===== src/rtl/bram_port_arb_pkg.sv =====
// Shared types and constants for the two-requester block RAM port arbiter.
// Holds the FSM state encoding, the RAM data width and the request bundle.
package bram_arb_pkg;

    localparam int DW     = 9;
    localparam int AW_MAX = 16;

    typedef enum logic {
        INIT = 1'b0,
        RUN  = 1'b1
    } arb_state_e;

    // Requester command; addr is zero-extended to the widest supported port.
    typedef struct packed {
        logic              we;
        logic [AW_MAX-1:0] addr;
        logic [DW-1:0]     wdata;
    } req_t;

endpackage


===== src/rtl/bram_port_arb_if.sv =====
// Bundle of requester handshakes and RAM port signals around bram_port_arb.
// The arbiter uses the slave modport; requesters and the RAM sit on master.
interface bram_port_arb_if #(
    parameter int ADDR_W = 9
);
    import bram_arb_pkg::*;

    logic              r0_valid;
    logic              r0_ready;
    logic              r0_we;
    logic [ADDR_W-1:0] r0_addr;
    logic [DW-1:0]     r0_wdata;
    logic              r0_rvalid;
    logic [DW-1:0]     r0_rdata;

    logic              r1_valid;
    logic              r1_ready;
    logic              r1_we;
    logic [ADDR_W-1:0] r1_addr;
    logic [DW-1:0]     r1_wdata;
    logic              r1_rvalid;
    logic [DW-1:0]     r1_rdata;

    logic              ram_en;
    logic              ram_we;
    logic [ADDR_W-1:0] ram_addr;
    logic [DW-1:0]     ram_din;
    logic              ram_ssr;
    logic [DW-1:0]     ram_dout;
    logic              init_done;

    modport slave (
        input  r0_valid, r0_we, r0_addr, r0_wdata,
        input  r1_valid, r1_we, r1_addr, r1_wdata,
        input  ram_dout,
        output r0_ready, r0_rvalid, r0_rdata,
        output r1_ready, r1_rvalid, r1_rdata,
        output ram_en, ram_we, ram_addr, ram_din, ram_ssr, init_done
    );

    modport master (
        output r0_valid, r0_we, r0_addr, r0_wdata,
        output r1_valid, r1_we, r1_addr, r1_wdata,
        output ram_dout,
        input  r0_ready, r0_rvalid, r0_rdata,
        input  r1_ready, r1_rvalid, r1_rdata,
        input  ram_en, ram_we, ram_addr, ram_din, ram_ssr, init_done
    );

endinterface


===== src/rtl/bram_rr_arb2.sv =====
// Two-way round-robin arbiter: same-cycle grant, pointer moves to the
// loser after every granted transfer so contention alternates.
module bram_rr_arb2 (
    input  logic       clk,
    input  logic       rst_n,
    input  logic       i_en,
    input  logic [1:0] i_req,
    output logic [1:0] o_gnt,
    output logic       o_gnt_idx
);

    logic       r_ptr;
    logic [1:0] w_gnt;
    logic       w_idx;

    // Grant decode: a lone requester wins, on contention the pointer decides.
    always_comb begin
        w_gnt = 2'b00;
        w_idx = 1'b0;
        if (i_en) begin
            case (i_req)
                2'b01: begin
                    w_gnt = 2'b01;
                    w_idx = 1'b0;
                end
                2'b10: begin
                    w_gnt = 2'b10;
                    w_idx = 1'b1;
                end
                2'b11: begin
                    w_idx = r_ptr;
                    w_gnt = r_ptr ? 2'b10 : 2'b01;
                end
                default: begin
                    w_gnt = 2'b00;
                    w_idx = 1'b0;
                end
            endcase
        end else begin
            w_gnt = 2'b00;
            w_idx = 1'b0;
        end
    end

    // Pointer register: favour the other requester after any transfer.
    always_ff @(posedge clk or negedge rst_n) begin
        if (!rst_n) begin
            r_ptr <= 1'b0;
        end else if (|w_gnt) begin
            r_ptr <= ~w_idx;
        end else begin
            r_ptr <= r_ptr;
        end
    end

    assign o_gnt     = w_gnt;
    assign o_gnt_idx = w_idx;

endmodule


===== src/rtl/bram_port_arb.sv =====
// Shares one RAMB16_S9_S9 port between two requesters, routes read data
// back to the issuer, and optionally zero-fills the RAM after reset.
module bram_port_arb
    import bram_arb_pkg::*;
#(
    parameter int ADDR_W     = 9,
    parameter bit INIT_CLEAR = 1'b1,
    parameter bit OUT_REG    = 1'b0
) (
    input  logic          clk,
    input  logic          rst_n,
    bram_port_arb_if.slave bus
);

    localparam logic [ADDR_W:0] CNT_ONE = (ADDR_W+1)'(1);

    arb_state_e        r_state;
    arb_state_e        w_state_nxt;
    logic [ADDR_W:0]   r_cnt;
    logic [ADDR_W:0]   w_cnt_nxt;
    logic              r_init_done;
    logic              r_tag_vld;
    logic              r_tag_id;
    logic              r_rvalid0;
    logic              r_rvalid1;
    logic [DW-1:0]     r_rdata0;
    logic [DW-1:0]     r_rdata1;

    logic              w_arb_en;
    logic [1:0]        w_gnt;
    logic              w_gnt_idx;
    req_t              w_req0;
    req_t              w_req1;
    req_t              w_win;
    logic              w_rd_acc;
    logic              w_rsp0;
    logic              w_rsp1;
    logic              w_ram_en;
    logic              w_ram_we;
    logic [ADDR_W-1:0] w_ram_addr;
    logic [DW-1:0]     w_ram_din;

    assign w_arb_en = rst_n & (r_state == RUN);

    bram_rr_arb2 u_arb (
        .clk       (clk),
        .rst_n     (rst_n),
        .i_en      (w_arb_en),
        .i_req     ({bus.r1_valid, bus.r0_valid}),
        .o_gnt     (w_gnt),
        .o_gnt_idx (w_gnt_idx)
    );

    // Pack both commands and select the winner's.
    always_comb begin
        w_req0.we    = bus.r0_we;
        w_req0.addr  = AW_MAX'(bus.r0_addr);
        w_req0.wdata = bus.r0_wdata;
        w_req1.we    = bus.r1_we;
        w_req1.addr  = AW_MAX'(bus.r1_addr);
        w_req1.wdata = bus.r1_wdata;
        w_win        = w_gnt_idx ? w_req1 : w_req0;
    end

    // Next state and RAM port drive: zero-fill sweep, then arbitrated access.
    always_comb begin
        w_state_nxt = r_state;
        w_cnt_nxt   = r_cnt;
        w_ram_en    = 1'b0;
        w_ram_we    = 1'b0;
        w_ram_addr  = '0;
        w_ram_din   = '0;
        case (r_state)
            INIT: begin
                w_ram_en   = 1'b1;
                w_ram_we   = 1'b1;
                w_ram_addr = r_cnt[ADDR_W-1:0];
                w_cnt_nxt  = r_cnt + CNT_ONE;
                if (w_cnt_nxt[ADDR_W]) begin
                    w_state_nxt = RUN;
                end else begin
                    w_state_nxt = INIT;
                end
            end
            RUN: begin
                if (|w_gnt) begin
                    w_ram_en   = 1'b1;
                    w_ram_we   = w_win.we;
                    w_ram_addr = w_win.addr[ADDR_W-1:0];
                    w_ram_din  = w_win.wdata;
                end else begin
                    w_ram_en   = 1'b0;
                    w_ram_we   = 1'b0;
                end
            end
            default: begin
                w_state_nxt = INIT_CLEAR ? INIT : RUN;
            end
        endcase
    end

    // State, sweep counter and init_done flag.
    always_ff @(posedge clk or negedge rst_n) begin
        if (!rst_n) begin
            r_state     <= INIT_CLEAR ? INIT : RUN;
            r_cnt       <= '0;
            r_init_done <= !INIT_CLEAR;
        end else begin
            r_state <= w_state_nxt;
            r_cnt   <= w_cnt_nxt;
            if ((r_state == INIT) && (w_state_nxt == RUN)) begin
                r_init_done <= 1'b1;
            end else begin
                r_init_done <= r_init_done;
            end
        end
    end

    assign w_rd_acc = (|w_gnt) & ~w_win.we;
    assign w_rsp0   = r_tag_vld & ~r_tag_id;
    assign w_rsp1   = r_tag_vld &  r_tag_id;

    // Read tag pipeline and per-requester data hold registers.
    always_ff @(posedge clk or negedge rst_n) begin
        if (!rst_n) begin
            r_tag_vld <= 1'b0;
            r_tag_id  <= 1'b0;
            r_rvalid0 <= 1'b0;
            r_rvalid1 <= 1'b0;
            r_rdata0  <= '0;
            r_rdata1  <= '0;
        end else begin
            r_tag_vld <= w_rd_acc;
            r_tag_id  <= w_gnt_idx;
            r_rvalid0 <= w_rsp0;
            r_rvalid1 <= w_rsp1;
            if (w_rsp0) begin
                r_rdata0 <= bus.ram_dout;
            end else begin
                r_rdata0 <= r_rdata0;
            end
            if (w_rsp1) begin
                r_rdata1 <= bus.ram_dout;
            end else begin
                r_rdata1 <= r_rdata1;
            end
        end
    end

    assign bus.r0_ready  = w_gnt[0];
    assign bus.r1_ready  = w_gnt[1];
    assign bus.r0_rvalid = OUT_REG ? r_rvalid0 : w_rsp0;
    assign bus.r1_rvalid = OUT_REG ? r_rvalid1 : w_rsp1;
    assign bus.r0_rdata  = OUT_REG ? r_rdata0 : (w_rsp0 ? bus.ram_dout : r_rdata0);
    assign bus.r1_rdata  = OUT_REG ? r_rdata1 : (w_rsp1 ? bus.ram_dout : r_rdata1);

    // The RAM port stays quiet while reset is held.
    assign bus.ram_en    = rst_n & w_ram_en;
    assign bus.ram_we    = rst_n & w_ram_we;
    assign bus.ram_addr  = rst_n ? w_ram_addr : '0;
    assign bus.ram_din   = rst_n ? w_ram_din : '0;
    assign bus.ram_ssr   = 1'b0;
    assign bus.init_done = r_init_done;

endmodule


===== src/flat_wrapper.sv =====
// flat-port wrapper written by rule: the top's interface ports become plain ports
module bram_port_arb_flat import bram_arb_pkg::*;
#(
    parameter int ADDR_W     = 9,
    parameter bit INIT_CLEAR = 1'b1,
    parameter bit OUT_REG    = 1'b0
)
  (clk, rst_n, bus_r0_valid, bus_r0_we, bus_r0_addr, bus_r0_wdata, bus_r1_valid, bus_r1_we, bus_r1_addr, bus_r1_wdata, bus_ram_dout, bus_r0_ready, bus_r0_rvalid, bus_r0_rdata, bus_r1_ready, bus_r1_rvalid, bus_r1_rdata, bus_ram_en, bus_ram_we, bus_ram_addr, bus_ram_din, bus_ram_ssr, bus_init_done);
  bram_port_arb_if #(.ADDR_W(ADDR_W)) bus_i ();
  input  logic clk;
  input  logic rst_n;
  input wire logic [$bits(bus_i.r0_valid)-1:0] bus_r0_valid;
  input wire logic [$bits(bus_i.r0_we)-1:0] bus_r0_we;
  input wire logic [$bits(bus_i.r0_addr)-1:0] bus_r0_addr;
  input wire logic [$bits(bus_i.r0_wdata)-1:0] bus_r0_wdata;
  input wire logic [$bits(bus_i.r1_valid)-1:0] bus_r1_valid;
  input wire logic [$bits(bus_i.r1_we)-1:0] bus_r1_we;
  input wire logic [$bits(bus_i.r1_addr)-1:0] bus_r1_addr;
  input wire logic [$bits(bus_i.r1_wdata)-1:0] bus_r1_wdata;
  input wire logic [$bits(bus_i.ram_dout)-1:0] bus_ram_dout;
  output wire logic [$bits(bus_i.r0_ready)-1:0] bus_r0_ready;
  output wire logic [$bits(bus_i.r0_rvalid)-1:0] bus_r0_rvalid;
  output wire logic [$bits(bus_i.r0_rdata)-1:0] bus_r0_rdata;
  output wire logic [$bits(bus_i.r1_ready)-1:0] bus_r1_ready;
  output wire logic [$bits(bus_i.r1_rvalid)-1:0] bus_r1_rvalid;
  output wire logic [$bits(bus_i.r1_rdata)-1:0] bus_r1_rdata;
  output wire logic [$bits(bus_i.ram_en)-1:0] bus_ram_en;
  output wire logic [$bits(bus_i.ram_we)-1:0] bus_ram_we;
  output wire logic [$bits(bus_i.ram_addr)-1:0] bus_ram_addr;
  output wire logic [$bits(bus_i.ram_din)-1:0] bus_ram_din;
  output wire logic [$bits(bus_i.ram_ssr)-1:0] bus_ram_ssr;
  output wire logic [$bits(bus_i.init_done)-1:0] bus_init_done;
  assign bus_i.r0_valid = bus_r0_valid;
  assign bus_i.r0_we = bus_r0_we;
  assign bus_i.r0_addr = bus_r0_addr;
  assign bus_i.r0_wdata = bus_r0_wdata;
  assign bus_i.r1_valid = bus_r1_valid;
  assign bus_i.r1_we = bus_r1_we;
  assign bus_i.r1_addr = bus_r1_addr;
  assign bus_i.r1_wdata = bus_r1_wdata;
  assign bus_i.ram_dout = bus_ram_dout;
  assign bus_r0_ready = bus_i.r0_ready;
  assign bus_r0_rvalid = bus_i.r0_rvalid;
  assign bus_r0_rdata = bus_i.r0_rdata;
  assign bus_r1_ready = bus_i.r1_ready;
  assign bus_r1_rvalid = bus_i.r1_rvalid;
  assign bus_r1_rdata = bus_i.r1_rdata;
  assign bus_ram_en = bus_i.ram_en;
  assign bus_ram_we = bus_i.ram_we;
  assign bus_ram_addr = bus_i.ram_addr;
  assign bus_ram_din = bus_i.ram_din;
  assign bus_ram_ssr = bus_i.ram_ssr;
  assign bus_init_done = bus_i.init_done;
  bram_port_arb #(.ADDR_W(ADDR_W), .INIT_CLEAR(INIT_CLEAR), .OUT_REG(OUT_REG)) u_core (.clk(clk), .rst_n(rst_n), .bus(bus_i));
endmodule

===== config.mk =====
export PLATFORM = ihp-sg13g2
export DESIGN_NAME = bram_port_arb_flat
export DESIGN_NICKNAME = d
export VERILOG_FILES = /design/src/rtl/bram_port_arb_pkg.sv /design/src/rtl/bram_port_arb_if.sv /design/src/rtl/bram_rr_arb2.sv /design/src/rtl/bram_port_arb.sv /design/src/flat_wrapper.sv
export SDC_FILE = /design/constraint.sdc
export NUM_CORES = 1
export LEC_CHECK = 0
export ABC_AREA = 1
export BUFFER_PORTS_ARGS = -buffer_cell sg13g2_buf_2
export CAP_MARGIN = 0
export CORE_MARGIN = 25
export CORE_UTILIZATION = 43
export CTS_CLUSTER_DIAMETER = 80
export DETAILED_ROUTE_END_ITERATION = 8
export GPL_TIMING_DRIVEN = 0
export PLACE_DENSITY_LB_ADDON = 0.05
export SLEW_MARGIN = 20
export SYNTH_ARGS = -nofsm -noshare
export SYNTH_HDL_FRONTEND = slang
export SYNTH_SLANG_ARGS = --single-unit

===== constraint.sdc =====
create_clock -name clk -period 0.85 [get_ports clk]
set_input_delay 0.1275 -clock clk [delete_from_list [all_inputs] [get_ports clk]]
set_output_delay 0.1275 -clock clk [all_outputs]
set_load 0.1 [all_outputs]

==> flow_summary.yaml, run 1 <==
status:
  status: "finished, violations left"
  violations_in_the_final_reports: "negative setup slack"
clock_tree:
  cts_buffer_depth: 2
  clock_sinks: 33
  cts_root_buf: "sg13g2_buf_4"
  clkSlewWorstSetupHoldPaths_ns: 0.04
  tritoncts.num_buffers: 9
  clock_latency_reported_for_the_late_side_of_the_worst_skew_pair_ns: 0.23
  cts-htree-levels: 3
  tritoncts: "done"
worst_setup_path:
  worstReg2RegEnd: "u_core.u_arb.r_ptr$_DFFE_PN0P_"
  timing.critical_path.fanout_max: 4
  timing.critical_path.slowest_stage_cell: "sg13g2_dfrbpq_2"
  endpoint_kind: "output port"
  regToRegStartpoint: "u_core.r_state$_DFF_PN0_"
  cp_slowest_stage_delay_ns: 0.21
  worst_path_cell_trace: "nand2_2 -> nor2b_2 -> nand2_2 -> buf_8 -> o21ai_1 -> nor2_1 -> nor2_2 -> buf_8"
  critPathRequiredTime_ns: 0.72
  regToRegSetupSlack_ns: -0.45
  setup.worst_path.class: "flip-flop to output port"
  reg2reg_depth: 14
  crit_arrival_ns: 1.28
  cp-start-kind: "flip-flop"
logic_synthesis:
  mappedNetlistArea_um2: 3220
  ys.warnings.count: 1
  yosysSeqAreaShare_pct: 50.2
  mappedNetlistNets: 283
  syn_area_per_cell_um2: 13.9
  yosysUniqueCellTypes: 19
  synthesis.instances: 232
  synth_simple_gate_area_share_pct: 24.1
  post_synth_mux_area_share_pct: 0
  netlist_top_cells_area: "sg13g2_dfrbpq_1 50%, sg13g2_nand2_1 13%, sg13g2_a21oi_1 11%"
  post-synth-top-area-cell: "sg13g2_dfrbpq_1"
  synth-xor-area-share_pct: 1.80
  synth_compound_area_share_pct: 14.8
  synth_comb_area_leader: "simple AND/OR/NAND/NOR gates"
  synth_top_area_share_pct: 50.2
  synth_seq_cells: 33
global_routing:
  grt_overflow: 0
  grt_max_degree: 9
  gr-usage-all-layers_pct: 9.40
  number_of_antenna_violations_at_the_first_check_in_global_routing: 0
  first_pass_grt_wire_length_um: 18500
  number_of_global_route_vias_before_repair: 2323
worst_hold_path:
  holdPathEnd: "u_core.r_rdata0[8]$_DFF_PN0_"
  hold-path-cell-count: 3
  min_from: "bus_ram_dout[8]"
  holdCritPathClass: "input pin to flip-flop"
detailed_routing:
  firstDrtPassIters: 4
  remaining_drc_errors: 0
  dr.first_iter.drc_count: 346
  finalWirelength_um: 16300
  wire_per_inst_um: 39.0
  post_drt_via_cell_ratio: 6.39
  via_count: 2663
  count_of_antenna_violating_nets_left_after_detailed_routing: 0
floorplanning:
  core_area_um2: 7150
  dieWidth_um: 137
  top_level_ports: 95
  die_h_um: 137
  row_count: 22
  initial_utilization_pct: 45.0
  tap-cell-count: 0
  dieArea_um2: 18600
placed_design:
  detailedPlace.worstSlack_ns: -0.995
  port-buffer-count: 93
  post-place-cells: 343
  detailedPlacementHpwl_um: 7250
  replace_congestion: 0.518
finish:
  final_core_utilization_pct: 93.6
  layout.cells.most_common_list: "69 x sg13g2_buf_2, 55 x sg13g2_buf_8, 39 x sg13g2_a21oi_2"
  drive_above_1_share_pct: 61.4
  synthToLayoutAreaGrowth_pct: 108
  instances_no_fill: 417
  finish.net_count: 463
  final_common_cell: "sg13g2_buf_2"
  n_antenna_cell: 0
  n_fill_cell: 127
timing:
  timing_worst_slew_pin_value_ns: 0.266
  finalMaxSlewViolations: 0
  slew_headroom_pct: 89.4
  drv_fanout: 0
  final-setup-viol-count: 71
  fmax_ghz: 0.710
  setup-tns-final_ns: -22.70
  setup_ws_ns: -0.558
  post-route-period-util_pct: 166
  skew_ns: 0.00859
  shortest_period_the_worst_path_allows_ns: 1.41
  final-hold-violation-count: 0
  unrepaired_setup_endpoints_after_global_routing: "yes"
pwr:
  powerDensity_nw_per_um2: 468
  cellLeakagePower_uw: 0.140
  vdd_ir_drop_max_mv: 5.23
  total_power_uw: 3130
job:
  maxCapViolations: 0
==> kinds of logic (layout without fill, tap and decap cells) <==
group           Yosys count  in the layout
xor+xnor                  4              4
buf+inv                  42            227
other cells               1              1
flops                    33             33
simple gates            100            100
compound gates           52             52
==> final cells by class <==
class                           count  area (um2)  share of cell area [%]
Buffer                              9         240                    3.58
Multi-Input combinational cell    156        1700                    25.4
Timing Repair Buffer              171        2750                    41.0
Clock buffer                        9         131                    1.95
Inverter                           31         201                    3.01
Tie cell                            1        7.26                   0.109
Sequential cell                    33        1630                    24.3
Clock inverter                      7        38.1                   0.570
==> cell usage after synthesis <==
cell type	instances
sg13g2_nand2_1	56
sg13g2_a21oi_1	40
sg13g2_dfrbpq_1	33
sg13g2_inv_1	31
sg13g2_nor2_1	21
sg13g2_nand3_1	13
sg13g2_o21ai_1	11
sg13g2_buf_1	5
sg13g2_nor2b_1	4
sg13g2_buf_2	3
sg13g2_nand2_2	3
sg13g2_buf_4	2
sg13g2_nand2b_1	2
sg13g2_xnor2_1	2
sg13g2_xor2_1	2
sg13g2_a21o_1	1
sg13g2_buf_8	1
sg13g2_nor2b_2	1
sg13g2_tielo	1
==> state kept, by name, summed over array words and instances, names as in the netlist <==
signal	count
u_core.r_rdata0	9
u_core.r_tag_id	1
u_core.u_arb.r_ptr	1
u_core.r_state	1
u_core.r_tag_vld	1
u_core.r_cnt	10
u_core.r_rdata1	9
u_core.bus.init_done	1
==> per-stage QoR <==
step | hold WS [ns] | area, um2
floorplan | 0.225 | 3570
global placement | 0.278 | 4420
detailed placement | 0.282 | 4550
CTS | 0.117 | 6350
global route | 0.146 | 6690
finish | 0.156 | 6690
==> how the worst max path moves through the flow <==
stage,slack [ns],end,from
2_1_floorplan,-0.67,u_core.r_rdata1[0]$_DFF_PN0_,u_core.r_tag_vld$_DFF_PN0_
3_3_place_gp,-0.82,bus_ram_we,rst_n
3_5_place_dp,-1.0,bus_ram_addr[5],rst_n
4_1_cts,-0.45,bus_ram_we,u_core.r_state$_DFF_PN0_
5_1_grt,-0.64,bus_ram_we,u_core.r_state$_DFF_PN0_
6_report,-0.56,bus_ram_we,u_core.r_state$_DFF_PN0_
==> layer usage <==
layer / share of wire, % / track usage [%] / wire length, um / vias to the layer above
Metal5: 0 / 0 / 0 / -
Metal4: 13 / 0.631 / 2110 / 0
Metal3: 33 / 10.9 / 5310 / 240
Metal2: 54 / 28.2 / 8840 / 1301
Metal1: - / - / - / 1122
==> timing repair <==
action,CTS,global route
gates resized for setup,181,48
endpoints found under the setup margin,68,74
setup buffers,57,19
pin swaps,30,23
endpoints found under the hold margin,0,0
hold buffers,0,0
gates cloned,0,0
==> critical path: cells and delay by family (launching register included) <==
family	cells	cell delay [ns]
DFF	1	0.21
and+or+nand+nor	5	0.48
AOI/OAI and AO/OA	1	0.14
buffers and inverters	2	0.24
==> power by group <==
group | internal (uW) | switching (uW)
clock | 414 | 483
sequential | 1950 | 0
combinational | 119 | 169
Note: power is estimated with default switching activity, not from simulation.
==> run 2, diff against run 1 <==
Settings changed: CORE_UTILIZATION 43 to 48.
Clock period 0.85 ns to 1.5 ns, I/O delays scaled along.
==> run 2 against run 1 <==
The run still ends with negative setup slack unresolved. Die area down 6.7%. Cell count decreased by 7.0%. Non-clock buffer count decreased by 29. Largest cell class unchanged. Highest routed layer unchanged.
==> flow_summary.yaml, run 2 (same netlist as run 1, synthesis figures left out) <==
timing:
  setup_ws_ns: -0.0710
  timing_worst_slew_pin_value_ns: 0.251
  final-hold-violation-count: 0
  shortest_period_the_worst_path_allows_ns: 1.57
  drv_fanout: 0
  skew_ns: 0.00776
  unrepaired_setup_endpoints_after_global_routing: "yes"
  post-route-period-util_pct: 105
  fmax_ghz: 0.637
  final-setup-viol-count: 17
  slew_headroom_pct: 90.0
  finalMaxSlewViolations: 0
worst_setup_path:
  cp-start-kind: "flip-flop"
  endpoint_kind: "output port"
  timing.critical_path.fanout_max: 7
  crit_arrival_ns: 1.35
  setup.worst_path.class: "flip-flop to output port"
  critPathRequiredTime_ns: 1.27
pwr:
  cellLeakagePower_uw: 0.119
  powerDensity_nw_per_um2: 302
  vdd_ir_drop_max_mv: 3.14
clock_tree:
  clock_latency_reported_for_the_late_side_of_the_worst_skew_pair_ns: 0.22
  cts-htree-levels: 3
  tritoncts.num_buffers: 9
  tritoncts: "done"
  clock_sinks: 33
  cts_buffer_depth: 2
  cts_root_buf: "sg13g2_buf_4"
  cts_hold_repair_buffers: 0
  clkSlewWorstSetupHoldPaths_ns: 0.04
finish:
  drive_above_1_share_pct: 50.5
  synthToLayoutAreaGrowth_pct: 75.8
  regMostFlops: "u_core.r_cnt"
  instances_no_fill: 388
  largest_register_ffs: 10
  finish.net_count: 434
  layout.cells.most_common_list: "65 x sg13g2_buf_2, 39 x sg13g2_buf_8, 36 x sg13g2_nand2_1, 36 x sg13g2_inv_1, 34 x sg13g2_a21oi_2"
  final_common_cell: "sg13g2_buf_2"
  final_core_utilization_pct: 87.9
  reg.largest.list: "u_core.r_cnt x10, u_core.r_rdata0 x9, u_core.r_rdata1 x9"
  n_antenna_cell: 0
floorplanning:
  die_h_um: 132
  row_count: 21
  core_area_um2: 6440
  top_level_ports: 95
  dieArea_um2: 17400
  dieWidth_um: 132
  initial_utilization_pct: 50.0
  tap-cell-count: 0
global_routing:
  number_of_antenna_violations_at_the_first_check_in_global_routing: 0
  number_of_global_route_vias_before_repair: 1985
  first_pass_grt_wire_length_um: 14500
  grt_overflow: 0
  gr-usage-all-layers_pct: 7.60
  grt_max_degree: 9
detailed_routing:
  post_drt_via_cell_ratio: 5.74
  firstDrtPassIters: 4
  dr.first_iter.drc_count: 160
  via_count: 2228
  count_of_antenna_violating_nets_left_after_detailed_routing: 0
  finalWirelength_um: 11600
  wire_per_inst_um: 29.9
  remaining_drc_errors: 0
placed_design:
  post-place-cells: 344
  detailedPlacementHpwl_um: 7250
  port-buffer-count: 93
  replace_congestion: 0.581
status:
  status: "finished, violations left"
  violations_in_the_final_reports: "negative setup slack"
job:
  maxCapViolations: 0
worst_hold_path:
  holdCritPathClass: "input pin to asynchronous set/reset pin"
run 2: cell count changes in the layout (fill, tap and decap cells not counted), moves of 10 or more:
| cell | before | now |
|---|---|---|
| sg13g2_buf_8 | 55 | 39 |
| sg13g2_nor2_1 | 7 | 19 |
| sg13g2_buf_1 | 38 | 28 |
| sg13g2_nand2_2 | 35 | 23 |
| sg13g2_buf_16 | 17 | 4 |
| sg13g2_buf_4 | 10 | 24 |
| sg13g2_nor2_2 | 14 | 2 |
| sg13g2_nand2_1 | 24 | 36 |
run 2: cell type report:
cell class	count	area (um2)
clock buffer	9	131
buffer	10	158
timing repair buffer	141	1950
fill	194	780
tie	1	7.26
sequential	33	1620
inverter	31	176
multi-input combinational	156	1570
clock inverter	7	38.1
run 2: metal layers:
metal / wire [um] / vias to the layer above / GRT usage (%)
Metal3: 4800 / 88 / 11.3
Metal1: - / 1067 / -
Metal2: 6360 / 1073 / 20.0
Metal4: 437 / 0 / 0.0789
Metal5: 0 / - / 0
run 2: critical path, stage by stage (launching register included):
cell,delay [ns]
sg13g2_dfrbpq_2,0.20
sg13g2_nand2_2,0.06
sg13g2_nor2b_2,0.09
sg13g2_buf_8,0.09
sg13g2_nand2_2,0.08
sg13g2_buf_8,0.10
sg13g2_buf_16,0.07
sg13g2_o21ai_1,0.15
sg13g2_nor2_2,0.07
sg13g2_nor2_2,0.09
sg13g2_buf_8,0.13
run 2: timing repair:
item / in CTS / in global routing
setup endpoints to repair: 38 / 39
setup buffers: 19 / 11
pin swaps: 6 / 25
resized for setup: 89 / 60
run 2: path summary, 6_finish.rpt:
kind                       cells after the start                                to  slack (ns)                        startpoint
max                                           10                        bus_ram_we       -0.07          u_core.r_state$_DFF_PN0_
min                                            1       u_core.r_cnt[2]$_DFFE_PN0N_        0.17                             rst_n
max reg2reg                                   12      u_core.r_rdata1[5]$_DFF_PN0_        0.11        u_core.r_tag_vld$_DFF_PN0_
min reg2reg                                    1  u_core.bus.init_done$_DFFE_PN0P_        0.28  u_core.bus.init_done$_DFFE_PN0P_
max in group asynchronous                      3       u_core.r_cnt[1]$_DFFE_PN0N_        0.77                             rst_n
min in group clk                               3      u_core.r_rdata0[0]$_DFF_PN0_        0.21                   bus_ram_dout[0]
run 2: report_power, final:
group          internal (uW)  switching, uW  total (uW)
Clock                    234            219         453
Sequential              1100              0        1100
Combinational           67.6           84.5         152
run 2: stage by stage:
step	hold slack [ns]	setup TNS [ns]	setup slack [ns]	cell area (um2)	total power [uW]
after floorplan	0.266	-0.139	-0.0211	3380	1170
after global placement	0.275	-6.19	-0.350	4230	1230
after detailed placement	0.275	-16.47	-0.820	4370	1230
after CTS	0.168	-0.0174	-0.0174	5210	1690
after global routing	0.154	-2.16	-0.141	5660	1760
final	0.173	-0.429	-0.0710	5660	1710
==> run 3, diff against run 2 <==
Settings changed: CELL_PAD_IN_SITES_DETAIL_PLACEMENT from default to 0, CELL_PAD_IN_SITES_GLOBAL_PLACEMENT from default to 2, CORE_UTILIZATION 48 to 27.
Clock period 1.5 ns to 1.8 ns, I/O delays scaled along.
==> run 3 against run 2 <==
The run now ends clean. Power decreased by 18%. Register-to-register slack worse by 0.02 ns. Clock skew fell by 0.0042 ns. Cell count is 3.1% lower. Worst hold slack improved by 0.071 ns. Design area down 14%. Global-route usage is 2.5 points lower. Combinational power down 26%. Clock power down 17%. First-iteration DRC count down 49%. Core utilization is 45 points lower. Critical endpoint is now u_core.r_tag_vld$_DFF_PN0_. Largest power group unchanged. Highest routed layer unchanged.
==> flow_summary.yaml, run 3 (same netlist as run 1, synthesis figures left out) <==
detailed_routing:
  via_count: 1841
  metal3_wirelength_um: 4590
  wirelength_metal2_um: 4990
  dr.first_iter.drc_count: 81
  firstDrtPassIters: 4
  metal4_wirelength_um: 2
  finalWirelength_um: 9590
  count_of_antenna_violating_nets_left_after_detailed_routing: 0
  remaining_drc_errors: 0
  wire_per_inst_um: 25.5
  post_drt_via_cell_ratio: 4.90
  highest-signal-layer: "Metal4"
pwr:
  vdd_ir_drop_max_mv: 4.81
  cellLeakagePower_uw: 0.440
  powerDensity_nw_per_um2: 288
  total_power_uw: 1410
global_routing:
  gr-usage-all-layers_pct: 5.15
  number_of_global_route_vias_before_repair: 2043
  first_pass_grt_wire_length_um: 14300
  grt_max_degree: 9
  number_of_antenna_violations_at_the_first_check_in_global_routing: 0
  grt_overflow: 0
finish:
  layout.cells.most_common_list: "82 x sg13g2_buf_2, 56 x sg13g2_nand2_1, 38 x sg13g2_inv_1"
  largest_register_ffs: 10
  drive_above_1_share_pct: 37.2
  n_antenna_cell: 0
  finish.net_count: 422
  reg.largest.list: "u_core.r_cnt x10, u_core.r_rdata0 x9, u_core.r_rdata1 x9"
  synthToLayoutAreaGrowth_pct: 51.9
  final_common_cell: "sg13g2_buf_2"
  regMostFlops: "u_core.r_cnt"
timing:
  skew_ns: 0.00358
  timing_worst_slew_pin_value_ns: 0.242
  setup_ws_ns: 0.0766
  setup-tns-final_ns: 0
  final-hold-violation-count: 0
  shortest_period_the_worst_path_allows_ns: 1.72
  finalMaxSlewViolations: 0
  post-route-period-util_pct: 95.7
  drv_fanout: 0
  final-setup-viol-count: 0
  slew_headroom_pct: 90.4
  fmax_ghz: 0.580
placed_design:
  detailedPlacementHpwl_um: 7800
  replace_congestion: 0.539
  port-buffer-count: 93
  detailedPlace.worstSlack_ns: -0.352
floorplanning:
  top_level_ports: 95
  initial_utilization_pct: 28.0
  die_h_um: 159
  tap-cell-count: 0
  dieArea_um2: 25300
  dieWidth_um: 159
  core_area_um2: 11500
  row_count: 28
clock_tree:
  cts_root_buf: "sg13g2_buf_4"
  clock_latency_reported_for_the_late_side_of_the_worst_skew_pair_ns: 0.22
  tritoncts.num_buffers: 9
  cts_buffer_depth: 2
  cts_hold_repair_buffers: 0
  cts-htree-levels: 3
  clkSlewWorstSetupHoldPaths_ns: 0.04
  tritoncts: "done"
  clock_sinks: 33
worst_setup_path:
  worst_path_cell_trace: "buf_2 -> buf_8 -> nand2_2 -> nor2b_2 -> buf_8 -> buf_16 -> nand2_2 -> buf_8 -> buf_16 -> o21ai_1 -> buf_1 -> buf_1 -> buf_1 -> buf_1 -> buf_1 -> buf_1 -> buf_1 -> buf_1 -> buf_1 -> buf_1 -> nor2_1"
  setup.worst_path.class: "input pin to flip-flop"
  cp-start-kind: "input pin"
  timing.critical_path.fanout_max: 8
  reg2reg_depth: 19
  endpoint_kind: "flip-flop"
  cp_slowest_stage_delay_ns: 0.12
  critical_path.startpoint: "rst_n"
  worstReg2RegEnd: "u_core.r_tag_vld$_DFF_PN0_"
  crit_arrival_ns: 1.83
  regToRegSetupSlack_ns: 0.09
  regToRegStartpoint: "u_core.r_state$_DFF_PN0_"
  critPathRequiredTime_ns: 1.91
  timing.critical_path.mode_cell: "sg13g2_buf_1"
  timing.critical_path.slowest_stage_cell: "sg13g2_o21ai_1"
job:
  maxCapViolations: 0
status:
  status: "completed"
worst_hold_path:
  holdCritPathClass: "input pin to flip-flop"
  holdPathEnd: "u_core.r_rdata0[7]$_DFF_PN0_"
  hold-path-cell-count: 3
  min_from: "bus_ram_dout[7]"
run 3: cell count changes in the layout (fill, tap and decap cells not counted), sizes merged:
cell,change
buf,-12
run 3: final cells by class:
cell class | instances | area [um2]
fill | 758 | 6590
inverter | 31 | 169
sequential | 33 | 1620
timing repair buffer | 128 | 1400
multi-input combinational | 156 | 1400
clock inverter | 7 | 38.1
tie | 1 | 7.26
clock buffer | 9 | 131
buffer | 11 | 125
run 3: what timing repair did:
action,CTS,global route
resized for setup,34,24
pin swaps,1,2
setup buffers,10,6
setup endpoints to repair,20,35
run 3: how the worst max path moves through the flow:
stage	endpoint	cells past startpoint	slack [ns]
2_1_floorplan	u_core.r_rdata0[0]$_DFF_PN0_	4	-0.04
3_3_place_gp	bus_ram_we	10	-0.19
3_5_place_dp	bus_ram_we	13	-0.35
4_1_cts	bus_ram_addr[7]	11	0.008
5_1_grt	u_core.r_tag_vld$_DFF_PN0_	19	-0.02
6_report	u_core.r_tag_vld$_DFF_PN0_	21	0.08
run 3: metrics by stage:
step / instances / area (um2) / utilization (%) / hold slack, ns
6_report: 376 / 4890 / 42.6 / 0.244
5_1_grt: 376 / 4890 / 42.6 / 0.242
4_1_cts: 370 / 4680 / 40.8 / 0.236
3_5_place_dp: 344 / 4250 / 37.0 / 0.276
3_3_place_gp: 325 / 4110 / 35.8 / 0.272
2_1_floorplan: 232 / 3270 / - / 0.266
run 3: routing by layer:
layer	up-vias	GRT usage, %
Metal5	-	0
Metal3	2	8.68
Metal1	1040	-
Metal4	0	0
Metal2	799	12.3
run 3: worst max-delay path, delay by kind of cell:
| family | cells | cell delay (ns) |
|---|---|---|
| buf+inv | 16 | 1.21 |
| simple gates | 4 | 0.23 |
| compound gates | 1 | 0.12 |
run 3: power by group:
part / internal (uW) / switching, uW / total [uW]
clock network: 195 / 180 / 375
registers: 920 / 0 / 920
logic: 50.3 / 62.8 / 113
total: 1160 / 243 / 1410
